File: src/rtl/lcd_pkg.sv
`timescale 1ns/1ps
`default_nettype none
// ============================================================================
//  Module : lcd_pkg
//  Brief  : Shared types and HD44780 command bytes for the LCD controller.
//  Rev    : 1.0  initial release
// ============================================================================
package lcd_pkg;

    typedef enum logic [1:0] {
        PWRUP   = 2'd0,
        INIT    = 2'd1,
        REFRESH = 2'd2
    } state_t;

    typedef enum logic [1:0] {
        SETUP = 2'd0,
        EN_HI = 2'd1,
        WAIT  = 2'd2
    } phase_t;

    localparam logic [7:0] FUNC_SET = 8'h38;
    localparam logic [7:0] DISP_ON  = 8'h0C;
    localparam logic [7:0] CLR      = 8'h01;
    localparam logic [7:0] ENTRY    = 8'h06;
    localparam logic [7:0] L1       = 8'h80;
    localparam logic [7:0] L2       = 8'hC0;

    // Refresh slot 0 = L1 cmd, 1..16 = line 1, 17 = L2 cmd, 18..33 = line 2
    localparam logic [5:0] REFRESH_L2_SLOT   = 6'd17;
    localparam logic [5:0] REFRESH_LAST_SLOT = 6'd33;

    function automatic int max2(input int a, input int b);
        return (a > b) ? a : b;
    endfunction

endpackage
`default_nettype wire

File: src/rtl/lcd_byte_xfer.sv
`timescale 1ns/1ps
`default_nettype none
// ============================================================================
//  Module : lcd_byte_xfer
//  Brief  : One HD44780 byte write: SETUP, EN_HI strobe, then post-byte WAIT.
//  Rev    : 1.0  initial release
// ============================================================================
module lcd_byte_xfer
    import lcd_pkg::*;
#(
    parameter int EN_HI_CYC    = 25,
    parameter int CMD_WAIT_CYC = 2_500,
    parameter int CLR_WAIT_CYC = 100_000,
    parameter int CNT_W        = 17
)(
    input  logic       clk,
    input  logic       rst,
    input  logic       i_start,
    input  logic       i_rs,
    input  logic [7:0] i_byte,
    output logic       o_busy,
    output logic       o_done,
    output logic       o_lcd_rs,
    output logic       o_lcd_en,
    output logic [7:0] o_lcd_data
);

    phase_t             r_phase, w_phase_nxt;
    logic               r_busy, w_busy_nxt;
    logic [CNT_W-1:0]   r_cnt, w_cnt_nxt;
    logic               r_rs;
    logic [7:0]         r_data;
    logic               r_clr;
    logic [CNT_W-1:0]   w_wait_last;
    logic               w_accept;
    logic               w_in_setup;

    assign w_wait_last = r_clr ? CNT_W'(CLR_WAIT_CYC - 1) : CNT_W'(CMD_WAIT_CYC - 1);
    assign o_done      = r_busy && (r_phase == WAIT) && (r_cnt == w_wait_last);
    assign w_accept    = i_start && (!r_busy || o_done);
    assign w_in_setup  = r_busy && (r_phase == SETUP);

    // The byte is taken live during SETUP so a same-cycle buffer write lands
    assign o_busy     = r_busy;
    assign o_lcd_en   = r_busy && (r_phase == EN_HI);
    assign o_lcd_rs   = w_in_setup ? i_rs   : r_rs;
    assign o_lcd_data = w_in_setup ? i_byte : r_data;

    always_comb begin
        w_phase_nxt = r_phase;
        w_busy_nxt  = r_busy;
        w_cnt_nxt   = r_cnt + CNT_W'(1);
        if (w_accept) begin
            w_busy_nxt  = 1'b1;
            w_phase_nxt = SETUP;
            w_cnt_nxt   = '0;
        end else if (r_busy) begin
            case (r_phase)
                SETUP: begin
                    w_phase_nxt = EN_HI;
                    w_cnt_nxt   = '0;
                end
                EN_HI: begin
                    if (r_cnt == CNT_W'(EN_HI_CYC - 1)) begin
                        w_phase_nxt = WAIT;
                        w_cnt_nxt   = '0;
                    end
                end
                WAIT: begin
                    if (o_done) begin
                        w_busy_nxt = 1'b0;
                        w_cnt_nxt  = '0;
                    end
                end
                default: begin
                    w_phase_nxt = SETUP;
                    w_busy_nxt  = 1'b0;
                    w_cnt_nxt   = '0;
                end
            endcase
        end else begin
            w_cnt_nxt = '0;
        end
    end

    always_ff @(posedge clk) begin
        if (rst) begin
            r_phase <= SETUP;
            r_busy  <= 1'b0;
            r_cnt   <= '0;
            r_rs    <= 1'b0;
            r_data  <= 8'h00;
            r_clr   <= 1'b0;
        end else begin
            r_phase <= w_phase_nxt;
            r_busy  <= w_busy_nxt;
            r_cnt   <= w_cnt_nxt;
            if (w_in_setup) begin
                r_rs   <= i_rs;
                r_data <= i_byte;
                r_clr  <= (i_byte == CLR);
            end
        end
    end

endmodule
`default_nettype wire

File: src/rtl/lcd_hd44780_ctrl.sv
`timescale 1ns/1ps
`default_nettype none
// ============================================================================
//  Module : lcd_hd44780_ctrl
//  Brief  : HD44780 16x2 init + continuous refresh from a 32-byte frame buffer.
//           Optional frame_done pulse enabled by LCD_FRAME_DONE_EN.
//  Rev    : 1.0  initial release
// ============================================================================
module lcd_hd44780_ctrl
    import lcd_pkg::*;
#(
    parameter int PWRUP_CYC    = 1_000_000,
    parameter int EN_HI_CYC    = 25,
    parameter int CMD_WAIT_CYC = 2_500,
    parameter int CLR_WAIT_CYC = 100_000
)(
    input  logic       CLOCK_50,
    input  logic       RESET,
    input  logic       wr_en,
    input  logic [4:0] wr_addr,
    input  logic [7:0] wr_data,
    output logic       ready,
    output logic       LCD_RS,
    output logic       LCD_RW,
    output logic       LCD_EN,
    output logic [7:0] LCD_DATA
`ifdef LCD_FRAME_DONE_EN
    ,
    output logic       frame_done
`endif
);

    localparam int CNT_MAX = max2(max2(PWRUP_CYC, EN_HI_CYC), max2(CMD_WAIT_CYC, CLR_WAIT_CYC));
    localparam int CNT_W   = $clog2(CNT_MAX + 1);

    state_t           r_state, w_state_nxt;
    logic [CNT_W-1:0] r_cnt;
    logic [1:0]       r_idx;
    logic [5:0]       r_pos;
    logic             r_ready;
    logic [7:0]       r_buf [0:31];

    logic             w_start, w_rs, w_busy, w_done;
    logic [7:0]       w_byte, w_char;
    logic [4:0]       w_rd_addr;

    assign w_rd_addr = (r_pos < REFRESH_L2_SLOT) ? 5'(r_pos - 6'd1) : 5'(r_pos - 6'd2);
    assign w_char    = (wr_en && !RESET && (wr_addr == w_rd_addr)) ? wr_data : r_buf[w_rd_addr];

    always_comb begin
        w_state_nxt = r_state;
        w_start     = 1'b0;
        case (r_state)
            PWRUP: begin
                if ((r_cnt == CNT_W'(PWRUP_CYC - 1)) && !w_busy) begin
                    w_start     = 1'b1;
                    w_state_nxt = INIT;
                end
            end
            INIT: begin
                if (w_done) begin
                    w_start = 1'b1;
                    if (r_idx == 2'd3) w_state_nxt = REFRESH;
                end
            end
            REFRESH: w_start = w_done;
            default: w_state_nxt = PWRUP;
        endcase
    end

    always_comb begin
        w_rs   = 1'b0;
        w_byte = 8'h00;
        if (r_state == INIT) begin
            case (r_idx)
                2'd0:    w_byte = FUNC_SET;
                2'd1:    w_byte = DISP_ON;
                2'd2:    w_byte = CLR;
                default: w_byte = ENTRY;
            endcase
        end else if (r_state == REFRESH) begin
            if (r_pos == 6'd0) begin
                w_byte = L1;
            end else if (r_pos == REFRESH_L2_SLOT) begin
                w_byte = L2;
            end else begin
                w_rs   = 1'b1;
                w_byte = w_char;
            end
        end
    end

    always_ff @(posedge CLOCK_50) begin
        if (RESET) begin
            r_state <= PWRUP;
            r_cnt   <= '0;
            r_idx   <= 2'd0;
            r_pos   <= 6'd0;
            r_ready <= 1'b0;
        end else begin
            r_state <= w_state_nxt;
            r_cnt   <= (r_state == PWRUP) ? r_cnt + CNT_W'(1) : '0;
            if ((r_state == INIT) && w_done) begin
                r_idx <= r_idx + 2'd1;
                if (r_idx == 2'd3) r_ready <= 1'b1;
            end
            if (r_state != REFRESH) begin
                r_pos <= 6'd0;
            end else if (w_done) begin
                r_pos <= (r_pos == REFRESH_LAST_SLOT) ? 6'd0 : r_pos + 6'd1;
            end
        end
    end

    always_ff @(posedge CLOCK_50) begin
        if (RESET) begin
            for (int i = 0; i < 32; i++) r_buf[i] <= 8'h20;
        end else if (wr_en) begin
            r_buf[wr_addr] <= wr_data;
        end
    end

    lcd_byte_xfer #(
        .EN_HI_CYC    (EN_HI_CYC),
        .CMD_WAIT_CYC (CMD_WAIT_CYC),
        .CLR_WAIT_CYC (CLR_WAIT_CYC),
        .CNT_W        (CNT_W)
    ) u_xfer (
        .clk        (CLOCK_50),
        .rst        (RESET),
        .i_start    (w_start),
        .i_rs       (w_rs),
        .i_byte     (w_byte),
        .o_busy     (w_busy),
        .o_done     (w_done),
        .o_lcd_rs   (LCD_RS),
        .o_lcd_en   (LCD_EN),
        .o_lcd_data (LCD_DATA)
    );

    assign ready  = r_ready;
    assign LCD_RW = 1'b0;

`ifdef LCD_FRAME_DONE_EN
    logic r_frame_done;

    always_ff @(posedge CLOCK_50) begin
        if (RESET) r_frame_done <= 1'b0;
        else       r_frame_done <= (r_state == REFRESH) && w_done && (r_pos == REFRESH_LAST_SLOT);
    end

    assign frame_done = r_frame_done;
`endif

endmodule
`default_nettype wire
File: config.mk
export PLATFORM = ihp-sg13g2
export DESIGN_NAME = lcd_hd44780_ctrl
export DESIGN_NICKNAME = d
export VERILOG_FILES = /design/src/rtl/lcd_pkg.sv /design/src/rtl/lcd_byte_xfer.sv /design/src/rtl/lcd_hd44780_ctrl.sv
export SDC_FILE = /design/constraint.sdc
export NUM_CORES = 1
export LEC_CHECK = 0
export CAP_MARGIN = 10
export CELL_PAD_IN_SITES_DETAIL_PLACEMENT = 1
export CELL_PAD_IN_SITES_GLOBAL_PLACEMENT = 2
export CORE_ASPECT_RATIO = 1.5
export CORE_MARGIN = 20
export CORE_UTILIZATION = 43
export DETAILED_ROUTE_END_ITERATION = 6
export DONT_BUFFER_PORTS = 1
export PLACE_DENSITY_LB_ADDON = 0.2
export SLEW_MARGIN = 20
export SYNTH_ARGS = -nofsm -noshare
export SYNTH_HDL_FRONTEND = slang
export SYNTH_SLANG_ARGS = --single-unit
File: constraint.sdc
create_clock -name CLOCK_50 -period 2.3 [get_ports CLOCK_50]
set_clock_uncertainty 0.05 [all_clocks]
set_input_delay 0 -clock CLOCK_50 [delete_from_list [all_inputs] [get_ports CLOCK_50]]
set_output_delay 0 -clock CLOCK_50 [all_outputs]
set_load 0.01 [all_outputs]
After elaboration in Yosys (flattened, before gate mapping)
Memory sizes are Yosys's and may differ from the RTL's.
Cells that the tools add are included.
Storage, ports and cells
  register bits: 64
  bits in writable memories: 256
  input port bits: 16
  output and inout port bits: 12
  word-level logic and storage cells: 106
  memories: 1
Memory list
  r_buf: words 32, bits a word 8, read ports 1, clocked after Yosys merged registers in 0, write ports 32, RTL line lcd_hd44780_ctrl.sv:41  | logic [7:0] r_buf [0:31];
Operators by class
  add/subtract/negate cells: 6
  order comparisons: 1
  equal/unequal tests: 19
  multiplexer cells: 39
  bitwise gates (word level): 4
  reduce and logical (&&, ||, !) cells: 25
Operator list (number)
  $mux W8: 7
  $add A20 B1 Y20 const B: 2
  $mux W20: 2
  $pmux W20 S2: 1
  $eq A20 B20 Y1: 1
  $eq A20 B20 Y1 const B: 1
  $eq A20 B5 Y1 const B: 1
  $pmux W6 S3: 1
  $mux W17: 1
  $mux W1: 16
  $pmux W2 S3: 2
  $mux W5: 2
  $logic_and A1 B1 Y1: 9
  $eq A2 B2 Y1 const B: 4
  $eq A8 B1 Y1 const B: 1
  $mux W2: 4
  $ne A2 B2 Y1 const B: 4
  $reduce_or A2 Y1: 4
  $reduce_or A8 Y1: 1
  $add A6 B1 Y6 const B: 1
  $eq A2 B1 Y1 const B: 3
  $eq A6 B5 Y1 const B: 1
  $eq A6 B6 Y1 const B: 1
  $logic_not A2 Y1: 3
  other kinds (17): 21

Logic depth before layout (Yosys ltp)
Gate-level depths: netlist (run 1).
  word-level depth: 10
  depth in mapped cells: 16
  mapped depth without buffers: 10

By module
From an unflattened synthesis (run 1), not the netlist that was laid out.
Unflattened totals
  cells, all modules: 2071
  area, all modules: 33055.9 µm²
Modules (own cells, without submodules)
  lcd_hd44780_ctrl: instances 1, cells an instance 1889, area an instance 29873.5 µm², seq. area each 14059.8 µm²
  lcd_byte_xfer: instances 1, cells an instance 182, area an instance 3182.4 µm², seq. area each 1616.6 µm²

Least setup slack after synthesis (run 1)
No wires, ideal clock.
  path type: register to register
  start point: reg r_pos[1]
  end point: reg u_xfer.r_clr
  setup time: 0.129 ns
  arrival: 1.761 ns
  data required time: 2.121 ns
  path slack: 0.360 ns
  cell stages (with the launch flop): 17
  path buffers: 6
  clock period less this slack: 1.940 ns
  path through: dfrbpq_1 buf_8 buf_16 or3_1 buf_4 a221oi_1 buf_2 buf_8 xnor2_1 a221oi_1 buf_4 a21o_1 a221oi_1 a21o_2 and4_1 nand4_1 o21ai_1
Between the ends
  longest elaborated chain between the ends: 10
  elaborated cells between the ends (all ways): 15
  classes of those cells: add/sub: 2; order compare: 1; eq/ne: 3; mux: 6; reduce/logical: 2; memory: 1
RTL lines
  start, declared: RTL line lcd_hd44780_ctrl.sv:39  | logic [5:0] r_pos;
  start signal, assigned: RTL line lcd_hd44780_ctrl.sv:110  | r_pos <= (r_pos == REFRESH_LAST_SLOT) ? 6'd0 : r_pos + 6'd1;
  branches (longest 6 deep; another with $mem_v2 Z32 W8)
  $mux W8 (*): RTL line lcd_hd44780_ctrl.sv:82  | if (r_pos == 6'd0) begin
  $mux W8 (*): RTL line lcd_hd44780_ctrl.sv:81  | end else if (r_state == REFRESH) begin
  $mux W8 (*): RTL line lcd_hd44780_ctrl.sv:74  | if (r_state == INIT) begin
  $eq A8 B1 Y1 (*): RTL line lcd_byte_xfer.sv:101  | r_clr <= (i_byte == CLR);
  end signal, assigned: RTL line lcd_byte_xfer.sv:101
  end, declared: RTL line lcd_byte_xfer.sv:33  | logic r_clr;
Every way passes the cells marked *.
A chain may end at the register's enable or synchronous reset.

Final worst setup path (run 1)
Ends and elaborated chain as after synthesis.

==> impl_metrics.toml, run 1 <==
[floorplan]
coreArea_um2 = 75000
die_w_um = 266
die_h_um = 379
start_util_pct = 43.8
taps = 0
row_count = 88
num_io_pins = 28
dieArea_um2 = 101000

[routing]
via_count = 16400
vias_per_cell = 6.37
routedWlPerCell_um = 36.3
dr.pass1.iters = 5
ant_nets = 0
drt_wl_total_um = 93300
route.detailed.drc = 0
drt_iter0_drc = 1036

[setup_path]
r2r_end = "u_xfer.r_clr"
critical-path-top-delay-family = "simple AND/OR/NAND/NOR gates"
worstPathMaxFanout = 7
critPathLaunch = "r_pos[1]"
crit_path_end_kind = "flip-flop"
r2r_slack_ns = -0.02
crit_path_start_kind = "flip-flop"
crit_chain = "buf_1, and2_2, a21o_2, nor2_2, buf_8, buf_16, mux4_1, nand3_1, nand2_2, o21ai_1, buf_1, buf_1, buf_1, buf_1, and4_1, nand4_1, o21ai_1"
critPathMaxStageDelay_ns = 0.24
required_ns = 2.39
crit_buf_inv = 7
worst-setup-path-type = "reg2reg"
path_common_cell = "buf_1"
r2r_start = "r_pos[1]"
crit_path_top_delay_cell = "mux4_1"
critPathArrivalTime_ns = 2.41
r2r_cells = 17
worstSetupPathDepth = 17

[logic_synthesis]
synth_area_leaders = "dfrbpq_1 (48%), o21ai_1 (8.2%), nand2b_1 (6.2%)"
syn_avg_cell_area_um2 = 15.8
synth_seq_cells = 320
synth_top_area_share_pct = 47.7
yosys_most_used_dff = "dfrbpq_1"
ys_warn_count = 1
synth_area_leader_cell = "dfrbpq_1"
synthCells = 2079
syn_area_um2 = 32900
ys_types = 39
synth_seq_area_share_pct = 47.7

[min_path]
worstHoldEndpoint = "u_xfer.r_phase[0]"
hold_depth = 2
hp-start = "RESET"
hold_path_class = "in2reg"

[sta]
setup_ws_ns = -0.0212
setup_viol = 2
slew_violations = 0
setup-tns-final_ns = -0.0299
hold_violations = 54
tightest_slew_ns = 0.403
fmax_mhz = 431
rsz0062_at_grt = "yes"
fin_hold_ws_ns = -0.133
fin_crit_sh_pct = 101
drv_fanout = 0
layout_min_cycle_time_ns = 2.32
worst_slew_margin_rel_pct = 83.9

[placed_design]
gp_congestion = 0.587
port_buffers = 0
place_inst = 2375
post-place-ws_ns = -0.0656
hpwl_um = 65100

[clock_network]
cts.htree.levels = 3
clockBufferDepth = 3
cts.clk_slew.worst_paths_ns = 0.03
tritoncts = "built"
cts_buffers = 49
cts_sinks = 320
root_buffer = "buf_16"
clk_latency_ns = 0.28

[final_layout]
multi_input_area_um2 = 14800
area_growth_syn_to_layout_pct = 18.5
nNetsFinal = 2569
layout.cells.non_filler = 2570
fillers = 5080
regArea_um2 = 15700
drive_gt1_share_pct = 8.39
fin_util_pct = 51.9

[status]
status = "complete, but fails checks"
violations = "negative hold slack, negative setup slack"

[global_route]
grt_overflow_total = 0
grt_pass1_wl_um = 130000
antenna_found_initial = 3
grt_pass1_vias = 16000
grt_max_degree = 228
grt_use_total_pct = 11.6

[power]
p_per_area_nw_per_um2 = 325
netSwitchingPower_w = 0.00195
leakage_nw = 2220
swShare_pct = 15.4
pwr-share-seq_pct = 59.4
p_int_w = 0.0107
comb_power_share_pct = 2.6
p_clk_share_pct = 38.1
peakVddDrop_mv = 25.5

[run]
max_cap_violations = 0
==> worst reg2reg max path: cells and delay by family, from the launching register on <==
family / cells / stage delay, ns
muxes: 1 / 0.24
AOI/OAI and AO/OA: 3 / 0.44
DFF: 1 / 0.21
and+or+nand+nor: 6 / 0.63
buffers and inverters: 7 / 0.62
==> metrics by stage <==
stage	cell area [um^2]	total power (W)
floorplan	35200	0.00781
global placement	34800	0.00779
detailed placement	34800	0.00779
CTS	38000	0.0127
global route	38900	0.0129
finish	39000	0.0127
==> layout by cell type (no fill, tap or decap), drive strengths merged, types with 18 or more instances in the layout <==
cell / count
a22oi: 24
nand2: 264
inv: 26
nor3: 52
tiehi: 320
nor4: 20
dlygate4sd3: 18
mux4: 21
xor2: 25
nand2b: 224
nand4: 31
nor2b: 52
nor2: 126
a221oi: 27
buf: 395
nand3: 78
a21o: 22
xnor2: 22
mux2: 62
o21ai: 296
dfrbpq: 320
antennanp: 19
a21oi: 62
and2: 20
==> per-layer routing <==
metal	up-vias	routed length [um]	track usage (%)	part of all wire [%]
Metal2	7796	49900	30.3	53
Metal5	-	47	0	0.050
Metal1	7947	-	-	-
Metal4	9	8050	2.06	8.6
Metal3	610	35400	15.7	38
==> cells in the mapped netlist (2+ instances only) <==
cell type	instances
buf_2	44
and3_1	5
nor2b_1	51
inv_1	26
nor4_1	20
a221oi_1	27
nand3_1	78
o21ai_1	296
nor3_2	2
dfrbpq_1	320
mux2_1	62
a22oi_1	24
xnor2_1	22
or3_1	5
buf_8	19
mux4_1	21
nor3_1	50
and4_1	5
nand3b_1	16
a21o_1	20
nor2_1	121
and2_1	19
xor2_1	25
or4_1	2
or2_1	10
nand2b_1	224
a21o_2	2
nand4_1	31
buf_1	178
nor2_2	5
buf_4	18
nand2_1	264
a21oi_1	61
==> sequential cells by signal, indices dropped and copies added (netlist names) <==
register        count
u_xfer.o_busy       1
ready               1
u_xfer.r_clr        1
r_state             2
r_idx               2
r_cnt              20
u_xfer.r_phase      2
u_xfer.r_data       8
u_xfer.r_cnt       20
u_xfer.r_rs         1
r_buf             256
r_pos               6
==> cell families (layout without fill, tap and decap cells) <==
kind of cell	count (synthesis)	count (layout)	synth area share, %
AND/OR/NAND/NOR	910	910	23.8
AO/OA/AOI/OAI	431	431	12.7
flip-flops	320	320	47.7
buffers and inverters	286	439	7.87
multiplexers	83	83	5.85
XOR/XNOR	47	47	2.07
other	2	340	0.0441
==> layout make-up <==
cell class              count  share of cell area, %
repair buffers            364                   9.39
flip-flops and latches    320                   40.3
inverters                  26                  0.363
tie cells                 321                   5.98
multi-input cells        1471                   38.0
diodes                     19                  0.265
clock buffers              49                   5.70
==> power by group through the flow <==
stage / clock network [W] / logic, W / registers [W]
finish: 0.00483 / 0.000326 / 0.00753
floorplan: 0 / 0.000237 / 0.00758
CTS: 0.00484 / 0.000301 / 0.00753
global route: 0.00504 / 0.000369 / 0.00753
detailed placement: 0 / 0.000204 / 0.00759
global placement: 0 / 0.000202 / 0.00759
==> how the worst max path moves through the flow <==
stage / end / slack, ns
3_3_place_gp: u_xfer.r_data[1] / 0.009
5_1_grt: LCD_DATA[5] / -0.18
2_1_floorplan: u_xfer.r_clr / 0.36
6_report: u_xfer.r_clr / -0.02
3_5_place_dp: u_xfer.r_data[1] / -0.07
4_1_cts: LCD_DATA[5] / -0.03
==> what timing repair did <==
item	4_1_cts	5_1_grt
pin swaps	40	44
endpoints found under the setup margin	14	14
setup buffers	49	28
cloned	0	0
gates resized for setup	89	62
hold endpoints to repair	251	0
hold buffers	18	0
(Power assumes the default switching activity.)
==> run 2: changes to the inputs <==
Settings changed: CELL_PAD_IN_SITES_DETAIL_PLACEMENT 1 to 0.
==> run 2 against run 1 <==
Net effect:
- the flow still finishes with violations (negative hold slack, negative setup slack)
- clock power about the same
- highest routed layer unchanged
- final area increased by 3.1%
- combinational power increased by 2%
- die area unchanged
==> impl_metrics.toml, run 2 (synthesis results as in run 1) <==
[sta]
setup_ws_ns = -0.0272
fin_hold_ws_ns = -0.0987
fmax_mhz = 430
drv_fanout = 0
slew_violations = 0
setup_viol = 4
hold_violations = 13
fin_crit_sh_pct = 101
worst_slew_margin_rel_pct = 77.7
layout_min_cycle_time_ns = 2.33
tightest_slew_ns = 0.560
rsz0062_at_grt = "yes"

[setup_path]
r2r_cells = 16
r2r_end = "u_xfer.r_data[6]"
crit_path_start_kind = "flip-flop"
r2r_start = "r_pos[1]"
crit_path_end_kind = "output pin"
worstPathMaxFanout = 6
r2r_slack_ns = 0.02
critPathArrivalTime_ns = 2.28
required_ns = 2.25
worst-setup-path-type = "reg2out"

[min_path]
worstHoldEndpoint = "r_buf[2][2]"
hp-start = "RESET"
hold_path_class = "in2reg"
hold_depth = 2

[routing]
routedWlPerCell_um = 32.3
ant_nets = 0
route.detailed.drc = 0
wl_metal2_um = 46400
metal4WireLength_um = 8190
via_count = 16700
drt_iter0_drc = 1201
drt_wl_total_um = 89700
vias_per_cell = 6.03
dr.pass1.iters = 5
wl_metal3_um = 35000

[final_layout]
nNetsFinal = 2595
drive_gt1_share_pct = 7.99
top_register = "r_buf"
final_common_cell = "tiehi"
fillers = 4396
largest_reg_flops = 256
multi_input_area_um2 = 14800
layout_common_cells = "tiehi (320), dfrbpq_1 (314), o21ai_1 (296)"
largestRegisters = "r_buf (256), r_cnt (20), u_xfer.r_cnt (20)"
regArea_um2 = 15700
area_growth_syn_to_layout_pct = 22.2

[clock_network]
root_buffer = "buf_16"
clk_latency_ns = 0.28
cts.clk_slew.worst_paths_ns = 0.03
cts.htree.levels = 3
cts_buffers = 49
cts_sinks = 320
tritoncts = "built"
clockBufferDepth = 3

[floorplan]
die_w_um = 266
die_h_um = 379
num_io_pins = 28
taps = 0
start_util_pct = 43.8
coreArea_um2 = 75000
dieArea_um2 = 101000
row_count = 88

[status]
status = "complete, but fails checks"
violations = "negative hold slack, negative setup slack"

[run]
max_cap_violations = 0

[global_route]
grt_overflow_total = 0
grt_pass1_wl_um = 122000
grt_use_total_pct = 11.1
antenna_found_initial = 2
grt_pass1_vias = 15400
grt_max_degree = 177

[power]
power_w = 0.0127
p_per_area_nw_per_um2 = 315
leakage_nw = 2340
peakVddDrop_mv = 6.91

[placed_design]
post-place-ws_ns = -0.0220
hpwl_um = 61800
port_buffers = 0
gp_congestion = 0.587
## run 2: critical path, stage by stage (launching register included)
cell,delay (ns)
dfrbpq_2,0.20
or3_1,0.19
buf_1,0.08
buf_1,0.07
buf_1,0.12
nand2_2,0.12
buf_1,0.15
nand4_1,0.22
o21ai_1,0.14
o21ai_1,0.09
a221oi_1,0.15
a22oi_1,0.13
mux2_1,0.17
buf_1,0.08
buf_1,0.08
## run 2: what timing repair did
action / 4_1_cts / 5_1_grt
setup buffers: 37 / 50
hold buffers: 29 / 1
resized for setup: 55 / 74
endpoints found under the hold margin: 248 / 1
pin swaps: 27 / 53
endpoints found under the setup margin: 11 / 11
## run 2: power breakdown
group | total, W | switching (W) | internal, W
clock network | 0.00481 | 0.00171 | 0.00310
logic | 0.000334 | 0.000211 | 0.000122
registers | 0.00753 | 0.0000197 | 0.00751
total | 0.0127 | 0.00194 | 0.0107
## run 2: area by class of cell
| type | count | share of cell area (%) |
|---|---|---|
| inverters | 26 | 0.357 |
| flip-flops and latches | 320 | 39.0 |
| multi-input cells | 1471 | 36.8 |
| diodes | 200 | 2.71 |
| tie cells | 321 | 5.80 |
| repair buffers | 390 | 9.80 |
| clock buffers | 49 | 5.53 |
## run 2: metrics by stage
step,TNS [ns],utilization (%),instance area (um^2),std cells,hold WS [ns]
global placement,0,46.3,34800,2375,0.0682
CTS,-0.0143,50.6,38000,2488,0.00167
global route,-1.73,52.1,39100,2581,0.00358
detailed placement,-0.0220,46.3,34800,2375,0.0711
floorplan,0,-,35200,2398,0.115
finish,-0.0530,53.6,40200,2777,-0.0987
## run 2: how the worst max path moves through the flow
stage	startpoint	to	slack, ns	cells after the start
floorplan	r_pos[1]	u_xfer.r_clr	0.36	16
global placement	r_pos[2]	u_xfer.r_data[1]	0.009	14
detailed placement	r_pos[2]	u_xfer.r_clr	-0.02	13
CTS	r_pos[5]	LCD_DATA[5]	-0.007	15
global route	r_pos[1]	LCD_DATA[3]	-0.27	15
finish	r_pos[1]	LCD_DATA[3]	-0.03	14
## run 2: routing by layer
metal | GRT usage (%) | vias up | part of all wire (%)
Metal1 | - | 8179 | -
Metal2 | 28.8 | 7779 | 52
Metal3 | 15.5 | 766 | 39
Metal4 | 1.26 | 14 | 9.1
Metal5 | 0 | - | 0.11
==> run 3: changes to the inputs <==
Settings changed: CELL_PAD_IN_SITES_DETAIL_PLACEMENT 0 to 1, CELL_PAD_IN_SITES_GLOBAL_PLACEMENT 2 to 1, CORE_UTILIZATION 43 to 52, CTS_BUF_LIST set to sg13g2_buf_8.
==> run 3 against run 2 <==
Net effect:
- the run still ends with negative hold slack, negative setup slack unresolved
- worst setup slack got worse by 0.21 ns
- die area down 15%
- maximum frequency fell by 8.4%
- non-clock buffer count stayed put
- largest cell class unchanged
==> impl_metrics.toml, run 3 (synthesis results as in run 1) <==
[status]
status = "complete, but fails checks"
violations = "negative hold slack, negative setup slack"

[final_layout]
final_common_cell = "tiehi"
area_growth_syn_to_layout_pct = 16.5
largest_reg_flops = 256
drive_gt1_share_pct = 8.42
nNetsFinal = 2595
largestRegisters = "r_buf (256), r_cnt (20), u_xfer.r_cnt (20)"
top_register = "r_buf"
layout_common_cells = "tiehi (320), dfrbpq_1 (314), o21ai_1 (296)"

[global_route]
antenna_found_initial = 1
grt_overflow_total = 0
grt_pass1_vias = 16200
grt_use_total_pct = 13.2
grt_pass1_wl_um = 127000
grt_max_degree = 172

[setup_path]
crit_path_start_kind = "flip-flop"
r2r_cells = 16
worst-setup-path-type = "reg2reg"
critPathArrivalTime_ns = 2.67
r2r_slack_ns = -0.24
worstPathMaxFanout = 8
critPathLaunch = "r_pos[1]"
crit_path_end_kind = "flip-flop"
r2r_start = "r_pos[1]"
required_ns = 2.43

[clock_network]
tritoncts = "built"
clk_latency_ns = 0.32
cts.htree.levels = 3
clockBufferDepth = 3
cts_sinks = 320
cts.clk_slew.worst_paths_ns = 0.04
root_buffer = "buf_8"
cts_buffers = 49

[routing]
vias_per_cell = 6.59
drt_iter0_drc = 1267
routedWlPerCell_um = 35.8
drt_wl_total_um = 92400
via_count = 17000
dr.pass1.iters = 5
ant_nets = 0
route.detailed.drc = 0

[power]
leakage_nw = 1410
power_w = 0.0108
p_per_area_nw_per_um2 = 283
peakVddDrop_mv = 8.31

[placed_design]
gp_congestion = 0.550
port_buffers = 0
post-place-ws_ns = -0.0974
hpwl_um = 62900

[sta]
drv_fanout = 0
slew_violations = 0
rsz0062_at_grt = "yes"
layout_min_cycle_time_ns = 2.54
fin_hold_ws_ns = -0.143
hold_violations = 145
fmax_mhz = 394
tightest_slew_ns = 0.610
setup_ws_ns = -0.241
worst_slew_margin_rel_pct = 75.7
fin_crit_sh_pct = 110
setup_viol = 9

[floorplan]
die_h_um = 348
dieArea_um2 = 85400
start_util_pct = 53.1
taps = 0
row_count = 80
die_w_um = 245
num_io_pins = 28
coreArea_um2 = 62000

[min_path]
hold_depth = 2
hp-start = "RESET"
hold_path_class = "in2reg"

[run]
max_cap_violations = 0
## run 3: metrics by stage
step / hold slack [ns] / utilization [%] / TNS (ns) / std cells / area [um^2]
final: -0.143 / 61.8 / -0.892 / 2579 / 38300
after global routing: 0.0213 / 61.8 / -2.00 / 2579 / 38300
after CTS: 0.00129 / 60.1 / -0.0360 / 2499 / 37300
after detailed placement: 0.0836 / 55.8 / -0.186 / 2354 / 34600
after global placement: 0.0730 / 55.8 / -0.0141 / 2354 / 34600
after floorplan: 0.115 / - / 0 / 2398 / 35200
## run 3: final cells by class
class                           count  area, um^2
Antenna cell                        2        10.9
Clock buffer                       49        1160
Fill cell                        4076       23700
Inverter                           26         143
Multi-Input combinational cell   1471       14800
Sequential cell                   320       15700
Tie cell                          321        2330
Timing Repair Buffer              390        4170
## run 3: final timing paths
kind,end
setup / recovery,u_xfer.r_clr
hold / removal,r_buf[28][3]
setup reg to reg,u_xfer.r_clr
hold reg to reg,r_buf[3][3]
## run 3: critical path, stage by stage, from the launching register on
cell      delay (ns)
dfrbpq_2        0.23
buf_1           0.19
inv_1           0.15
buf_1           0.15
buf_2           0.17
nor2_1          0.11
a22oi_1         0.10
o21ai_1         0.13
a22oi_1         0.17
o21ai_1         0.14
o21ai_1         0.10
o21ai_1         0.16
buf_1           0.11
buf_1           0.08
buf_1           0.08
nand4_1         0.16
o21ai_1         0.12
## run 3: repair_timing
action / CTS / global route
cloned: 0 / 0
endpoints found under the hold margin: 251 / 0
setup buffers: 50 / 36
setup endpoints to repair: 13 / 12
hold buffers: 48 / 0
resized for setup: 78 / 78
pin swaps: 35 / 43
## run 3: power breakdown
part           internal [W]  switching, W  total (W)
clock               0.00157       0.00142    0.00300
sequential          0.00749     0.0000199    0.00751
combinational      0.000118      0.000217   0.000335
## run 3: per-layer routing
metal / part of all wire, % / global-route usage [%] / routed length [um] / vias to the layer above
Metal3: 36 / 16.7 / 33100 / 967
Metal5: 0.21 / 0 / 195 / -
Metal2: 52 / 36.1 / 47700 / 8039
Metal1: - / - / - / 7956
Metal4: 12 / 2.67 / 11400 / 25
